$ cat src/rtl/day_counter.sv
// rtl/day_counter.sv - day-of-year BCD counter stepped by debounced, auto-repeating up/down buttons
//
// Ports:
//   clk       system clock, all state changes on the rising edge
//   reset     asynchronous active-high reset (count returns to 01)
//   btn_up    raw up pushbutton, active-high, asynchronous to clk
//   btn_down  raw down pushbutton, active-high, asynchronous to clk
//   counter10 BCD tens digit of the day-of-year (0..9)
//   counter1  BCD units digit of the day-of-year (0..9)
//   wrap      one-cycle pulse, coincident with the new count, on 99->01 or 01->99

module day_counter #(
    parameter int DEBOUNCE_CYCLES = 500000,
    parameter int REPEAT_DELAY    = 25000000,
    parameter int REPEAT_RATE     = 5000000,
    parameter int CNT_W           = 25
) (
    input  logic       clk,
    input  logic       reset,
    input  logic       btn_up,
    input  logic       btn_down,
    output logic [3:0] counter10,
    output logic [3:0] counter1,
    output logic       wrap
);

    localparam logic [CNT_W-1:0] DB_LAST    = CNT_W'(DEBOUNCE_CYCLES - 1);
    localparam logic [CNT_W-1:0] DELAY_LAST = CNT_W'(REPEAT_DELAY - 1);
    localparam logic [CNT_W-1:0] RATE_LAST  = CNT_W'(REPEAT_RATE - 1);
    localparam logic [CNT_W-1:0] CNT_ONE    = CNT_W'(1);

    // Button index 0 is up, 1 is down; dir uses the same encoding.
    localparam logic DIR_UP   = 1'b0;
    localparam logic DIR_DOWN = 1'b1;

    typedef enum logic [1:0] {
        IDLE   = 2'd0,
        DELAY  = 2'd1,
        REPEAT = 2'd2,
        LOCK   = 2'd3
    } state_t;

    // ------------------------------------------------------------------
    // Input path: 2-flop synchroniser and debounce, one lane per button
    // ------------------------------------------------------------------
    logic [1:0]            btn_raw;
    logic [1:0]            sync1_q, sync1_d;
    logic [1:0]            sync2_q, sync2_d;
    logic [1:0]            deb_q, deb_d;
    logic [1:0][CNT_W-1:0] db_cnt_q, db_cnt_d;

    assign btn_raw = {btn_down, btn_up};

    always_comb begin
        sync1_d  = btn_raw;
        sync2_d  = sync1_q;
        deb_d    = deb_q;
        db_cnt_d = '0;
        for (int i = 0; i < 2; i++) begin
            // Any cycle where the synchronised level agrees with the
            // debounced level restarts the count, so short glitches vanish.
            if (sync2_q[i] != deb_q[i]) begin
                if (db_cnt_q[i] == DB_LAST) begin
                    deb_d[i]    = sync2_q[i];
                    db_cnt_d[i] = '0;
                end else begin
                    db_cnt_d[i] = db_cnt_q[i] + CNT_ONE;
                end
            end
        end
    end

    always_ff @(posedge clk or posedge reset) begin
        if (reset) begin
            sync1_q  <= '0;
            sync2_q  <= '0;
            deb_q    <= '0;
            db_cnt_q <= '0;
        end else begin
            sync1_q  <= sync1_d;
            sync2_q  <= sync2_d;
            deb_q    <= deb_d;
            db_cnt_q <= db_cnt_d;
        end
    end

    // ------------------------------------------------------------------
    // Step FSM: first step on press, auto-repeat while held, lock-out
    // while both buttons are down
    // ------------------------------------------------------------------
    state_t           state_q, state_d;
    logic             dir_q, dir_d;
    logic [CNT_W-1:0] timer_q, timer_d;
    logic             step;
    logic             step_dir;
    logic             both_held;
    logic             any_held;
    logic             active_held;

    assign both_held   = deb_q[0] & deb_q[1];
    assign any_held    = deb_q[0] | deb_q[1];
    assign active_held = deb_q[dir_q];

    always_comb begin
        state_d  = state_q;
        dir_d    = dir_q;
        timer_d  = timer_q;
        step     = 1'b0;
        step_dir = dir_q;
        case (state_q)
            IDLE: begin
                timer_d = '0;
                // IDLE is only entered with no button held (or with the
                // other button just rising), so a held level here is a rise.
                if (both_held) begin
                    state_d = LOCK;
                end else if (deb_q[0]) begin
                    step     = 1'b1;
                    step_dir = DIR_UP;
                    dir_d    = DIR_UP;
                    state_d  = DELAY;
                end else if (deb_q[1]) begin
                    step     = 1'b1;
                    step_dir = DIR_DOWN;
                    dir_d    = DIR_DOWN;
                    state_d  = DELAY;
                end
            end
            DELAY, REPEAT: begin
                // Order matters: lock-out, then release, then expiry, so a
                // release coinciding with expiry produces no step.
                if (both_held) begin
                    state_d = LOCK;
                    timer_d = '0;
                end else if (!active_held) begin
                    state_d = IDLE;
                    timer_d = '0;
                end else if ((state_q == DELAY  && timer_q == DELAY_LAST) ||
                             (state_q == REPEAT && timer_q == RATE_LAST)) begin
                    step    = 1'b1;
                    timer_d = '0;
                    state_d = REPEAT;
                end else begin
                    timer_d = timer_q + CNT_ONE;
                end
            end
            LOCK: begin
                timer_d = '0;
                if (!any_held) begin
                    state_d = IDLE;
                end
            end
            default: begin
                state_d = IDLE;
                timer_d = '0;
            end
        endcase
    end

    always_ff @(posedge clk or posedge reset) begin
        if (reset) begin
            state_q <= IDLE;
            dir_q   <= DIR_UP;
            timer_q <= '0;
        end else begin
            state_q <= state_d;
            dir_q   <= dir_d;
            timer_q <= timer_d;
        end
    end

    // ------------------------------------------------------------------
    // BCD step arithmetic over 01..99; 00 is skipped by wrapping
    // ------------------------------------------------------------------
    logic [3:0] tens_q, tens_d;
    logic [3:0] units_q, units_d;
    logic       wrap_q, wrap_d;

    always_comb begin
        tens_d  = tens_q;
        units_d = units_q;
        wrap_d  = 1'b0;
        if (step) begin
            if (step_dir == DIR_UP) begin
                if (tens_q == 4'd9 && units_q == 4'd9) begin
                    tens_d  = 4'd0;
                    units_d = 4'd1;
                    wrap_d  = 1'b1;
                end else if (units_q == 4'd9) begin
                    units_d = 4'd0;
                    tens_d  = tens_q + 4'd1;
                end else begin
                    units_d = units_q + 4'd1;
                end
            end else begin
                if (tens_q == 4'd0 && units_q == 4'd1) begin
                    tens_d  = 4'd9;
                    units_d = 4'd9;
                    wrap_d  = 1'b1;
                end else if (units_q == 4'd0) begin
                    units_d = 4'd9;
                    tens_d  = tens_q - 4'd1;
                end else begin
                    units_d = units_q - 4'd1;
                end
            end
        end
    end

    always_ff @(posedge clk or posedge reset) begin
        if (reset) begin
            tens_q  <= 4'd0;
            units_q <= 4'd1;
            wrap_q  <= 1'b0;
        end else begin
            tens_q  <= tens_d;
            units_q <= units_d;
            wrap_q  <= wrap_d;
        end
    end

    assign counter10 = tens_q;
    assign counter1  = units_q;
    assign wrap      = wrap_q;

endmodule

$ cat config.mk
export PLATFORM = ihp-sg13g2
export DESIGN_NAME = day_counter
export DESIGN_NICKNAME = d
export VERILOG_FILES = /design/src/rtl/day_counter.sv
export SDC_FILE = /design/constraint.sdc
export NUM_CORES = 1
export LEC_CHECK = 0
export ABC_CLOCK_PERIOD_IN_PS = 3600
export BUFFER_PORTS_ARGS = -buffer_cell sg13g2_buf_2
export CAP_MARGIN = 20
export CORE_MARGIN = 22
export CORE_UTILIZATION = 38
export CTS_BUF_LIST = sg13g2_buf_16
export CTS_CLUSTER_DIAMETER = 200
export DETAILED_ROUTE_END_ITERATION = 6
export GPL_TIMING_DRIVEN = 0
export PLACE_DENSITY_LB_ADDON = 0.3
export SETUP_SLACK_MARGIN = 0.02
export SLEW_MARGIN = 10
export SYNTH_ARGS = -nofsm -noshare
export SYNTH_HDL_FRONTEND = slang
export SYNTH_SLANG_ARGS = --single-unit
$ cat constraint.sdc
create_clock -name clk -period 3.6 [get_ports clk]
set_input_delay 0.18 -clock clk [delete_from_list [all_inputs] [get_ports clk]]
set_output_delay 0.18 -clock clk [all_outputs]
set_load 0.03 [all_outputs]
==> flow_summary_export.csv, run 1 <==
group,metric,value,unit
status,status,"complete, but fails checks",
status,violations,"fanout limit",
global_route,global_route.usage.metal3,7.363,%
floorplanning,start_util,38.43,%
logic_synthesis,synth.top_cell.area_share,51.37,%
logic_synthesis,avgSynthCellArea,16.96,um^2
setup_path,start_kind,"flip-flop",
logic_synthesis,synth_warnings,1,
sta,clock_skew,10.57,ps
logic_synthesis,synth.ff_latch_count,93,
cells_and_area,diodes,0,
logic_synthesis,synth_compound_gate_area_share,4.500,%
setup_path,crit_type,"flip-flop to flip-flop",
detailed_routing,finalWirelength,13000,um
clocking,post_cts_resize_count,0,
power_and_ir_drop,ir_drop,2.467,mV
detailed_routing,num_vias,3578,
power_and_ir_drop,p_leak,872.7,nW
clocking,cts.htree.levels,4,
logic_synthesis,muxShareOfSynthArea,1.023,%
global_route,grt_pass1_wl,21610,um
clocking,cts_tree,"built",
logic_synthesis,yosysTopAreaCell,"dfrbpq_1",
global_route,antenna_found_initial,0,
setup_path,path_cells,"and4_1, buf_2, and2_1, buf_1, nand3_1, o21ai_1, buf_2, buf_2, buf_1, nand2_1, xnor2_1",
logic_synthesis,yosys.area_share.simple,26.37,%
floorplanning,core,23080,um^2
sta,setup_viol,0,
floorplanning,dieArea,38720,um^2
logic_synthesis,seq_area_frac_synth,51.37,%
global_route,grt_pass1_vias,3659,
logic_synthesis,syn_area,8869,um^2
setup_path,r2r_cells,11,
floorplanning,die_h,196.8,um
logic_synthesis,netlist_instances,523,
clocking,postCtsHoldBufs,0,
logic_synthesis,ys.flop_type,"dfrbpq_1",
job,maxCapViolCount,0,
sta,hold_violations,0,
logic_synthesis,synth_nets,527,
sta,worst_pin_slew,336.6,ps
cells_and_area,final_cell_area,9939,um^2
setup_path,endpoint_kind,"flip-flop",
setup_path,crit_family,"buffers and inverters",
logic_synthesis,synth_xor_area_share,11.95,%
sta,post-route-min-period,1598,ps
sta,min_period_over_period,44.38,%
setup_path,worstPathArrival,1690,ps
power_and_ir_drop,powerDensity,245.0,nW/um^2
cells_and_area,final_nets,582,
logic_synthesis,synth_comb_area_leader,"simple AND/OR/NAND/NOR gates",
global_route,grt_use_total,4.705,%
clocking,clk_latency,220,ps
sta,fanout_violations,1,
setup_path,crit_top_cell,"buf_2",
setup_path,crit_cells,11,
placed_design,io_buffers,12,
clocking,cts_sinks,93,
cells_and_area,area_growth,12.07,%
logic_synthesis,synth.most_common_cell,"dfrbpq_1",
setup_path,worst-path-buf-inv,5,
clocking,clk_root_buffer_cell,"buf_16",
detailed_routing,ant_nets,0,
global_route,top_usage_layer,"Metal2",
placed_design,gp_congestion,0.4756,
global_route,use_metal4,0,%
setup_path,critPathMaxStageDelay,220,ps
floorplanning,rows,40,
clocking,cts_buffers,17,
detailed_routing,firstDrtPassIters,4,
clocking,path_clk_slew,20,ps
floorplanning,pin_count,13,
floorplanning,nWellTaps,0,
cells_and_area,drive_gt1_share,8.981,%
detailed_routing,drtIter0Drc,127,
placed_design,placed_cell_area,9152,um^2
global_route,grt_overflow,0,
worst_hold_path,hold_depth,1,
sta,finalSetupTns,0,ps
floorplanning,dieWidth,196.8,um
sta,fmax,625.9,MHz
logic_synthesis,yosys-top-cells-count,"dfrbpq_1, nor2_1, xor2_1",
detailed_routing,viasPerCell,6.180,
sta,rsz0062_at_grt,"no",
clocking,clockBufferDepth,2,
detailed_routing,wl_per_cell,22.44,um
sta,slew_headroom,86.58,%
sta,slew_violations,0,
logic_synthesis,yosysUniqueCellTypes,33,
global_route,grtUsagemetal2,11.98,%
detailed_routing,drc,0,
sta,holdWs,49.22,ps
setup_path,cp.required,3690,ps
logic_synthesis,ys_top_cells_by_area,"dfrbpq_1, nor2_1, xor2_1, xnor2_1, nand2_1",
clocking,post-cts-setup-buffers,0,
placed_design,dp_hpwl,9521,um
power_and_ir_drop,fin_total_pwr,2.435,mW
setup_path,path_max_fanout,8,
setup_path,slowest_stage,"dfrbpq_1",
worst_hold_path,hold_path.class,"input pin to flip-flop",
global_route,grt_max_degree,17,
-- per-stage QoR --
| stage | setup WS (ps) | cells | utilization [%] |
|---|---|---|---|
| finish | 2002 | 579 | 43.07 |
| global route | 1880 | 579 | 43.07 |
| CTS | 2000 | 579 | 43.07 |
| detailed placement | 2031 | 559 | 39.65 |
| global placement | 935.6 | 535 | 38.90 |
| floorplan | 1607 | 523 | - |
-- cells in the final DEF, fill, tap and decap left out, drive strengths merged --
cell and n:
buf 89, and4 7, inv 24, mux2 5, nor2 76, nand2 37
nor4 18, nand2b 9, nor2b 10, nand3b 1, or4 2, xor2 38
nor3 20, a21oi 8, or2 6, or3 5, and3 4, nand3 28
xnor2 35, and2 15, a221oi 2, dfrbpq 93, nand4 20, o21ai 13
a22oi 2, a21o 12
-- cell type report --
type / instances / area [um^2]
repair buffers: 36 / 283.0
inverters: 21 / 114.3
fillers: 1372 / 13140
clock inverters: 3 / 16.33
plain buffers: 36 / 310.3
flip-flops and latches: 93 / 4556
multi-input cells: 373 / 3888
clock buffers: 17 / 771.1
-- logic make-up after synthesis --
family	after synthesis
AO/OA/AOI/OAI	37
XOR/XNOR	73
buffers and inverters	57
flip-flops	93
multiplexers	5
AND/OR/NAND/NOR	258
-- sequential cells by signal (all words and copies together) (netlist names), 2 cells and up --
name       cells
sync2_q        2
counter1       4
db_cnt_q      50
counter10      4
state_q        2
deb_q          2
timer_q       25
sync1_q        2
-- worst register-to-register path: stages, from the launching register on --
cell      delay (ps)
dfrbpq_1         220
and4_1           160
buf_2            100
and2_1            80
buf_1            120
nand3_1          110
o21ai_1          120
buf_2            130
buf_2             90
buf_1            160
nand2_1           90
xnor2_1          100
-- routing by layer --
metal	vias to the layer above	routed length [um]
Metal4	0	212
Metal2	1600	7276
Metal3	46	5506
Metal5	-	0
Metal1	1932	-
-- final timing paths --
check,from,endpoint,slack [ps]
worst max register to register,timer_q[0]$_DFF_PP0_,counter10[0]$_DFFE_PP0P_,2000
worst max-delay path,timer_q[0]$_DFF_PP0_,counter10[0]$_DFFE_PP0P_,2000
max in group asynchronous,reset,db_cnt_q[10]$_DFF_PP0_,2690
worst min register to register,sync1_q[0]$_DFF_PP0_,sync2_q[0]$_DFF_PP0_,200
worst min-delay path,btn_up,sync1_q[0]$_DFF_PP0_,50
min in group asynchronous,reset,db_cnt_q[15]$_DFF_PP0_,350
-- report_power, final --
group	internal, mW	switching, mW
Combinational	0.00993	0.0232
Sequential	1.41	0.00419
Clock	0.683	0.308
(Power assumes the default switching activity.)
==> run 2, diff against run 1 <==
- ABC_AREA: default -> 1
- ABC_CLOCK_PERIOD_IN_PS: 3600 -> 1480
- clock period: 3.6 -> 1.48 ns (I/O delays scaled with it)
==> run 2 against run 1 <==
  * The run ends with fanout limit, setup timing unresolved
  * Cell count increased by 23%
  * Die area is 5.5% lower
  * Critical endpoint is now timer_q[24]$_DFF_PP0_
  * Fmax is 9.0% lower
==> flow_summary_export.csv, run 2 <==
group,metric,value,unit
global_route,global_route.usage.metal3,8.514,%
floorplanning,dieArea,36610,um^2
setup_path,crit_type,"flip-flop to flip-flop",
worst_hold_path,hold_path.class,"flip-flop to flip-flop",
global_route,grt_overflow,0,
placed_design,placed_cell_area,8542,um^2
global_route,grt_max_degree,17,
cells_and_area,multi_input_area,3449,um^2
power_and_ir_drop,p_int,5.129,mW
floorplanning,die_h,191.3,um
global_route,use_metal4,0.2333,%
global_route,grt_pass1_vias,4134,
global_route,grtUsagemetal2,15.06,%
placed_design,io_buffers,12,
detailed_routing,firstDrtPassIters,5,
sta,rsz0062_at_grt,"yes",
logic_synthesis,synth_warnings,1,
cells_and_area,largest-register,"db_cnt_q",
clocking,cts_tree,"built",
global_route,antenna_found_initial,0,
status,violations,"fanout limit, setup timing",
clocking,path_clk_slew,30,ps
global_route,grt_pass1_wl,24870,um
sta,slew_violations,0,
sta,fin_ws,-276.0,ps
power_and_ir_drop,combPwrFrac,1.5,%
logic_synthesis,yosys-top-cells-count,"nor2_1, dfrbpq_1, inv_1",
power_and_ir_drop,powerDensity,560.8,nW/um^2
setup_path,r2r_slack,-280,ps
logic_synthesis,synth.top_cell.area_share,55.24,%
logic_synthesis,synth.most_common_cell,"nor2_1",
global_route,top_usage_layer,"Metal2",
logic_synthesis,synth.ff_latch_count,93,
cells_and_area,mostFrequentLayoutCell,"buf_1",
setup_path,r2r_start,"timer_q[1]$_DFF_PP0_",
sta,fmax,569.5,MHz
clocking,clk_latency,220,ps
power_and_ir_drop,p_leak,723.1,nW
power_and_ir_drop,ir_drop,4.601,mV
power_and_ir_drop,p_sw_share,14.23,%
power_and_ir_drop,p_switching,851.4,uW
clocking,clockBufferDepth,2,
floorplanning,nWellTaps,0,
floorplanning,pin_count,13,
sta,min_period_over_period,118.7,%
placed_design,dp_hpwl,9199,um
logic_synthesis,synth_nets,542,
logic_synthesis,ys.flop_type,"dfrbpq_1",
setup_path,cp.required,1570,ps
floorplanning,start_util,39.10,%
worst_hold_path,min_to,"sync2_q[0]$_DFF_PP0_",
floorplanning,core,21100,um^2
worst_hold_path,hp-start,"sync1_q[0]$_DFF_PP0_",
clocking,cts_sinks,93,
sta,fanout_violations,1,
logic_synthesis,netlist_instances,538,
floorplanning,dieWidth,191.3,um
detailed_routing,viasPerCell,5.759,
detailed_routing,drc,0,
logic_synthesis,yosysTopAreaCell,"dfrbpq_1",
cells_and_area,top_regs,"db_cnt_q: 50 flops, timer_q: 25 flops",
sta,setup_viol,35,
logic_synthesis,avgSynthCellArea,15.33,um^2
detailed_routing,drtIter0Drc,289,
sta,post-route-min-period,1756,ps
logic_synthesis,yosysUniqueCellTypes,24,
sta,clock_skew,10.13,ps
cells_and_area,register_area,4570,um^2
cells_and_area,final_nets,708,
detailed_routing,wl_per_cell,21.42,um
sta,hold_violations,0,
global_route,grt_use_total,5.753,%
cells_and_area,fin_util,50.55,%
placed_design,gp_congestion,0.4863,
logic_synthesis,seq_area_frac_synth,55.24,%
power_and_ir_drop,power.share.clock,41.2,%
clocking,cts_buffers,17,
cells_and_area,diodes,0,
sta,worst_pin_slew,256.4,ps
cells_and_area,area_growth,29.30,%
cells_and_area,largest_reg_flops,50,
cells_and_area,drive_gt1_share,21.40,%
setup_path,start_kind,"flip-flop",
logic_synthesis,ys_top_cells_by_area,"dfrbpq_1, nor2_1, nor3_1, inv_1, nand2_1",
power_and_ir_drop,pwr-share-seq,57.3,%
setup_path,r2r_cells,11,
setup_path,endpoint_kind,"flip-flop",
status,status,"complete, but fails checks",
cells_and_area,final_cell_mix,"buf_1, inv_1, nor2_1",
worst_hold_path,hold_depth,0,
detailed_routing,finalWirelength,15310,um
clocking,clk_root_buffer_cell,"buf_16",
setup_path,worstPathArrival,1840,ps
sta,slew_headroom,89.78,%
cells_and_area,fillers,1148,
clocking,cts.htree.levels,4,
detailed_routing,ant_nets,0,
cells_and_area,final_cell_area,10670,um^2
job,maxCapViolCount,0,
setup_path,reg2reg_to,"timer_q[24]$_DFF_PP0_",
floorplanning,rows,38,
setup_path,path_max_fanout,4,
logic_synthesis,syn_area,8248,um^2
detailed_routing,num_vias,4118,
==> run 2: changes by cell type after synthesis, moves of 9 or more <==
cell,before,now
buf_2,14,0
inv_1,21,88
a21oi_1,7,17
nand3_1,28,15
nor2_1,76,107
xnor2_1,35,7
nor3_2,0,14
nor3_1,20,65
nand2b_1,9,0
a21o_1,12,0
buf_1,20,5
xor2_1,38,5
nand2_1,37,51
and2_1,15,4
==> run 2: power groups by stage <==
| stage | Clock [mW] | Sequential, mW | Combinational, mW |
|---|---|---|---|
| final | 2.47 | 3.43 | 0.0894 |
| after global placement | 0 | 3.46 | 0.0584 |
| after global routing | 2.59 | 3.42 | 0.100 |
| after detailed placement | 0 | 3.45 | 0.0735 |
| after CTS | 2.50 | 3.42 | 0.0822 |
| after floorplan | 0 | 3.45 | 0.0412 |
==> run 2: area by class of cell <==
cell class              count  area share (%)
repair buffers            147           11.55
clock inverters            13          0.6635
flip-flops and latches     93           42.85
plain buffers               5          0.4934
multi-input cells         350           32.34
inverters                  90           4.866
clock buffers              17           7.230
==> run 2: cells by family after synthesis <==
logic type / count (synthesis) / synth area share [%]
xor+xnor: 12 / 2.112
buf+inv: 95 / 6.423
compound gates: 35 / 3.936
mux: 2 / 0.4400
simple gates: 301 / 31.85
flops: 93 / 55.24
==> run 2: critical path, cell delays in order (launching register included) <==
cell	delay, ps
dfrbpq_2	180
nand2_2	60
nor3_2	100
nand4_1	140
buf_1	110
nor3_2	90
nand4_1	170
nor3_2	160
nand4_1	210
nor3_2	190
nand3_1	120
a21oi_1	90
==> run 2: routing by layer <==
layer | part of all wire, % | up-vias | wire length (um)
Metal3 | 40 | 116 | 6070
Metal2 | 56 | 1829 | 8648
Metal1 | - | 2171 | -
Metal5 | 0.12 | - | 19
Metal4 | 3.7 | 2 | 574
==> run 2: what timing repair did <==
item                                    CTS  global route
endpoints found under the setup margin   41            68
hold buffers                              2             0
endpoints found under the hold margin     2             0
setup buffers                           122            42
gates resized for setup                  40            60
pin swaps                                51            59
==> run 2: per-stage QoR <==
| stage | worst slack, ps | hold slack, ps | setup TNS [ps] | instances | power (mW) |
|---|---|---|---|---|---|
| 6_report | -276.0 | 187.8 | -5061 | 715 | 5.981 |
| 5_1_grt | -454.3 | 192.6 | -10740 | 715 | 6.114 |
| 4_1_cts | -284.1 | 190.6 | -5407 | 705 | 6.007 |
| 3_5_place_dp | -513.0 | 166.1 | -10300 | 571 | 3.525 |
| 3_3_place_gp | -461.2 | 165.0 | -8927 | 550 | 3.515 |
| 2_1_floorplan | -177.1 | 106.2 | -1438 | 538 | 3.494 |
==> run 2: worst max-delay path by stage <==
stage / start / endpoint / slack [ps]
6_report: timer_q[1]$_DFF_PP0_ / timer_q[24]$_DFF_PP0_ / -280
5_1_grt: timer_q[1]$_DFF_PP0_ / timer_q[24]$_DFF_PP0_ / -450
4_1_cts: timer_q[0]$_DFF_PP0_ / timer_q[24]$_DFF_PP0_ / -280
3_5_place_dp: db_cnt_q[0]$_DFF_PP0_ / db_cnt_q[23]$_DFF_PP0_ / -510
3_3_place_gp: db_cnt_q[0]$_DFF_PP0_ / db_cnt_q[21]$_DFF_PP0_ / -460
2_1_floorplan: db_cnt_q[0]$_DFF_PP0_ / db_cnt_q[20]$_DFF_PP0_ / -180
==> run 3, diff against run 2 <==
--- a/config.mk
+++ b/config.mk
@@ -12,3 +12,3 @@
 export CORE_MARGIN = 22
-export CORE_UTILIZATION = 38
+export CORE_UTILIZATION = 47
 export CTS_BUF_LIST = sg13g2_buf_16
--- a/constraint.sdc
+++ b/constraint.sdc
@@ -3,2 +3,2 @@
 set_output_delay 0.074 -clock clk [all_outputs]
-set_load 0.03 [all_outputs]
+set_load 0.01 [all_outputs]
==> run 3 against run 2 <==
  * The run still ends with fanout limit, setup timing unresolved
  * Register-to-register slack got worse by 70 ps
  * Via count rose by 4.5%
  * Die area fell by 15%
  * Fmax fell by 3.9%
  * Critical path type unchanged
  * Highest routed layer is now Metal4
==> flow_summary_export.csv, run 3 (synthesis results as in run 2) <==
group,metric,value,unit
status,status,"complete, but fails checks",
status,violations,"fanout limit, setup timing",
clocking,cts_buffers,17,
sta,fmax,547.0,MHz
cells_and_area,top_regs,"db_cnt_q: 50 flops, timer_q: 25 flops",
cells_and_area,diodes,0,
power_and_ir_drop,ir_drop,6.528,mV
global_route,antenna_found_initial,0,
placed_design,io_buffers,12,
power_and_ir_drop,fin_total_pwr,5.986,mW
floorplanning,die_h,176.5,um
setup_path,cp.required,1570,ps
detailed_routing,viasPerCell,5.911,
sta,min_period_over_period,123.5,%
floorplanning,dieArea,31140,um^2
cells_and_area,final_nets,720,
detailed_routing,metal2_length,8941,um
sta,slew_headroom,89.14,%
setup_path,start_kind,"flip-flop",
setup_path,r2r_slack,-350,ps
floorplanning,pin_count,13,
clocking,cts.htree.levels,4,
worst_hold_path,hp-start,"sync1_q[0]$_DFF_PP0_",
cells_and_area,mostFrequentLayoutCell,"buf_1",
setup_path,slowest_stage,"dfrbpq_2",
setup_path,endpoint_kind,"flip-flop",
clocking,cts_tree,"built",
floorplanning,core,16960,um^2
clocking,clk_latency,220,ps
setup_path,reg2reg_to,"db_cnt_q[48]$_DFF_PP0_",
sta,finalSetupTns,-6233,ps
cells_and_area,final_cell_mix,"buf_1, inv_1, nor2_1, dfrbpq_1, nor3_1",
placed_design,gp_congestion,0.4917,
sta,worst_pin_slew,272.2,ps
worst_hold_path,hold_depth,0,
cells_and_area,fillers,802,
sta,clock_skew,10.97,ps
worst_hold_path,hold_path.class,"flip-flop to flip-flop",
sta,hold_violations,0,
detailed_routing,num_vias,4303,
detailed_routing,firstDrtPassIters,5,
cells_and_area,final_cell_area,10860,um^2
setup_path,path_max_fanout,4,
global_route,grt_pass1_wl,26190,um
detailed_routing,ant_nets,0,
cells_and_area,multi_input_area,3531,um^2
setup_path,cp-startpoint,"db_cnt_q[26]$_DFF_PP0_",
job,maxCapViolCount,0,
detailed_routing,wl_per_cell,21.67,um
floorplanning,dieWidth,176.5,um
cells_and_area,register_area,4569,um^2
setup_path,worstPathArrival,1920,ps
clocking,cts_sinks,93,
worst_hold_path,min_to,"sync2_q[0]$_DFF_PP0_",
global_route,grt_use_total,7.145,%
clocking,clk_root_buffer_cell,"buf_16",
placed_design,dp_hpwl,9211,um
sta,slew_violations,0,
detailed_routing,drtIter0Drc,180,
sta,setup_viol,38,
detailed_routing,wl_metal3,6188,um
placed_design,placed_cell_area,8542,um^2
global_route,grt_overflow,0,
setup_path,r2r_start,"db_cnt_q[26]$_DFF_PP0_",
setup_path,critPathMaxStageDelay,180,ps
clocking,clockBufferDepth,2,
sta,post-route-min-period,1828,ps
setup_path,path_cells,"nand3_1, nor2b_2, nand4_1, buf_1, nor3_2, nand4_1, buf_1, nor3_2, nand3_1, nor3_2, nand3_1, buf_1, and3_1",
clocking,path_clk_slew,20,ps
power_and_ir_drop,powerDensity,551.1,nW/um^2
setup_path,r2r_cells,13,
floorplanning,rows,34,
power_and_ir_drop,p_leak,459.5,nW
detailed_routing,drc,0,
sta,rsz0062_at_grt,"yes",
cells_and_area,largest-register,"db_cnt_q",
sta,fin_ws,-348.2,ps
cells_and_area,drive_gt1_share,24.18,%
cells_and_area,area_growth,31.70,%
setup_path,crit_type,"flip-flop to flip-flop",
detailed_routing,finalWirelength,15780,um
sta,fanout_violations,1,
cells_and_area,largest_reg_flops,50,
floorplanning,nWellTaps,0,
floorplanning,start_util,48.62,%
detailed_routing,wl_metal4,648,um
global_route,grt_pass1_vias,4396,
global_route,grt_max_degree,17,
==> run 3: cell count changes in the layout (fill, tap and decap cells not counted), sizes merged <==
cell,delta
inv,+1
buf,+12
==> run 3: worst max-delay path by stage <==
stage / endpoint / slack [ps] / depth (start not counted)
6_report: db_cnt_q[48]$_DFF_PP0_ / -350 / 13
5_1_grt: db_cnt_q[48]$_DFF_PP0_ / -480 / 13
4_1_cts: timer_q[24]$_DFF_PP0_ / -270 / 10
3_5_place_dp: db_cnt_q[23]$_DFF_PP0_ / -490 / 12
3_3_place_gp: db_cnt_q[20]$_DFF_PP0_ / -450 / 12
2_1_floorplan: db_cnt_q[20]$_DFF_PP0_ / -180 / 12
==> run 3: timing repair <==
action | CTS | global route
hold buffers | 2 | 0
endpoints found under the hold margin | 2 | 0
endpoints found under the setup margin | 41 | 72
gates resized for setup | 52 | 76
pin swaps | 44 | 58
setup buffers | 179 | 51
==> run 3: worst max-delay path: cells and delay by family, from the launching register on <==
family / cells / cell delay [ps]
and+or+nand+nor: 10 / 1200
buffers and inverters: 3 / 320
DFF: 1 / 180
==> run 3: metal layers <==
metal	vias up	share of wire [%]	GRT usage, %
Metal3	124	39	9.983
Metal1	2207	-	-
Metal2	1972	57	19.26
Metal4	0	4.1	0.5255
Metal5	-	0	0
==> run 3: area by class of cell <==
class / count / area share, %
sequential: 93 / 42.06
multi-input combinational: 350 / 32.50
timing repair buffer: 159 / 12.49
clock buffer: 17 / 7.099
inverter: 90 / 4.794
clock inverter: 14 / 0.7015
buffer: 5 / 0.3508
==> run 3: metrics by stage <==
stage | worst slack, ps | utilization (%) | instances | hold slack (ps)
floorplan | -177.1 | - | 538 | 106.2
global placement | -448.0 | 49.45 | 550 | 165.5
CTS | -269.9 | 62.81 | 750 | 186.1
global route | -484.3 | 64.03 | 728 | 192.1
detailed placement | -490.7 | 50.35 | 571 | 166.6
finish | -348.2 | 64.03 | 728 | 188.8
==> run 3: power breakdown <==
| group | switching [mW] | internal, mW |
|---|---|---|
| clock network | 0.788 | 1.68 |
| logic | 0.0630 | 0.0240 |
| registers | 0.00560 | 3.42 |
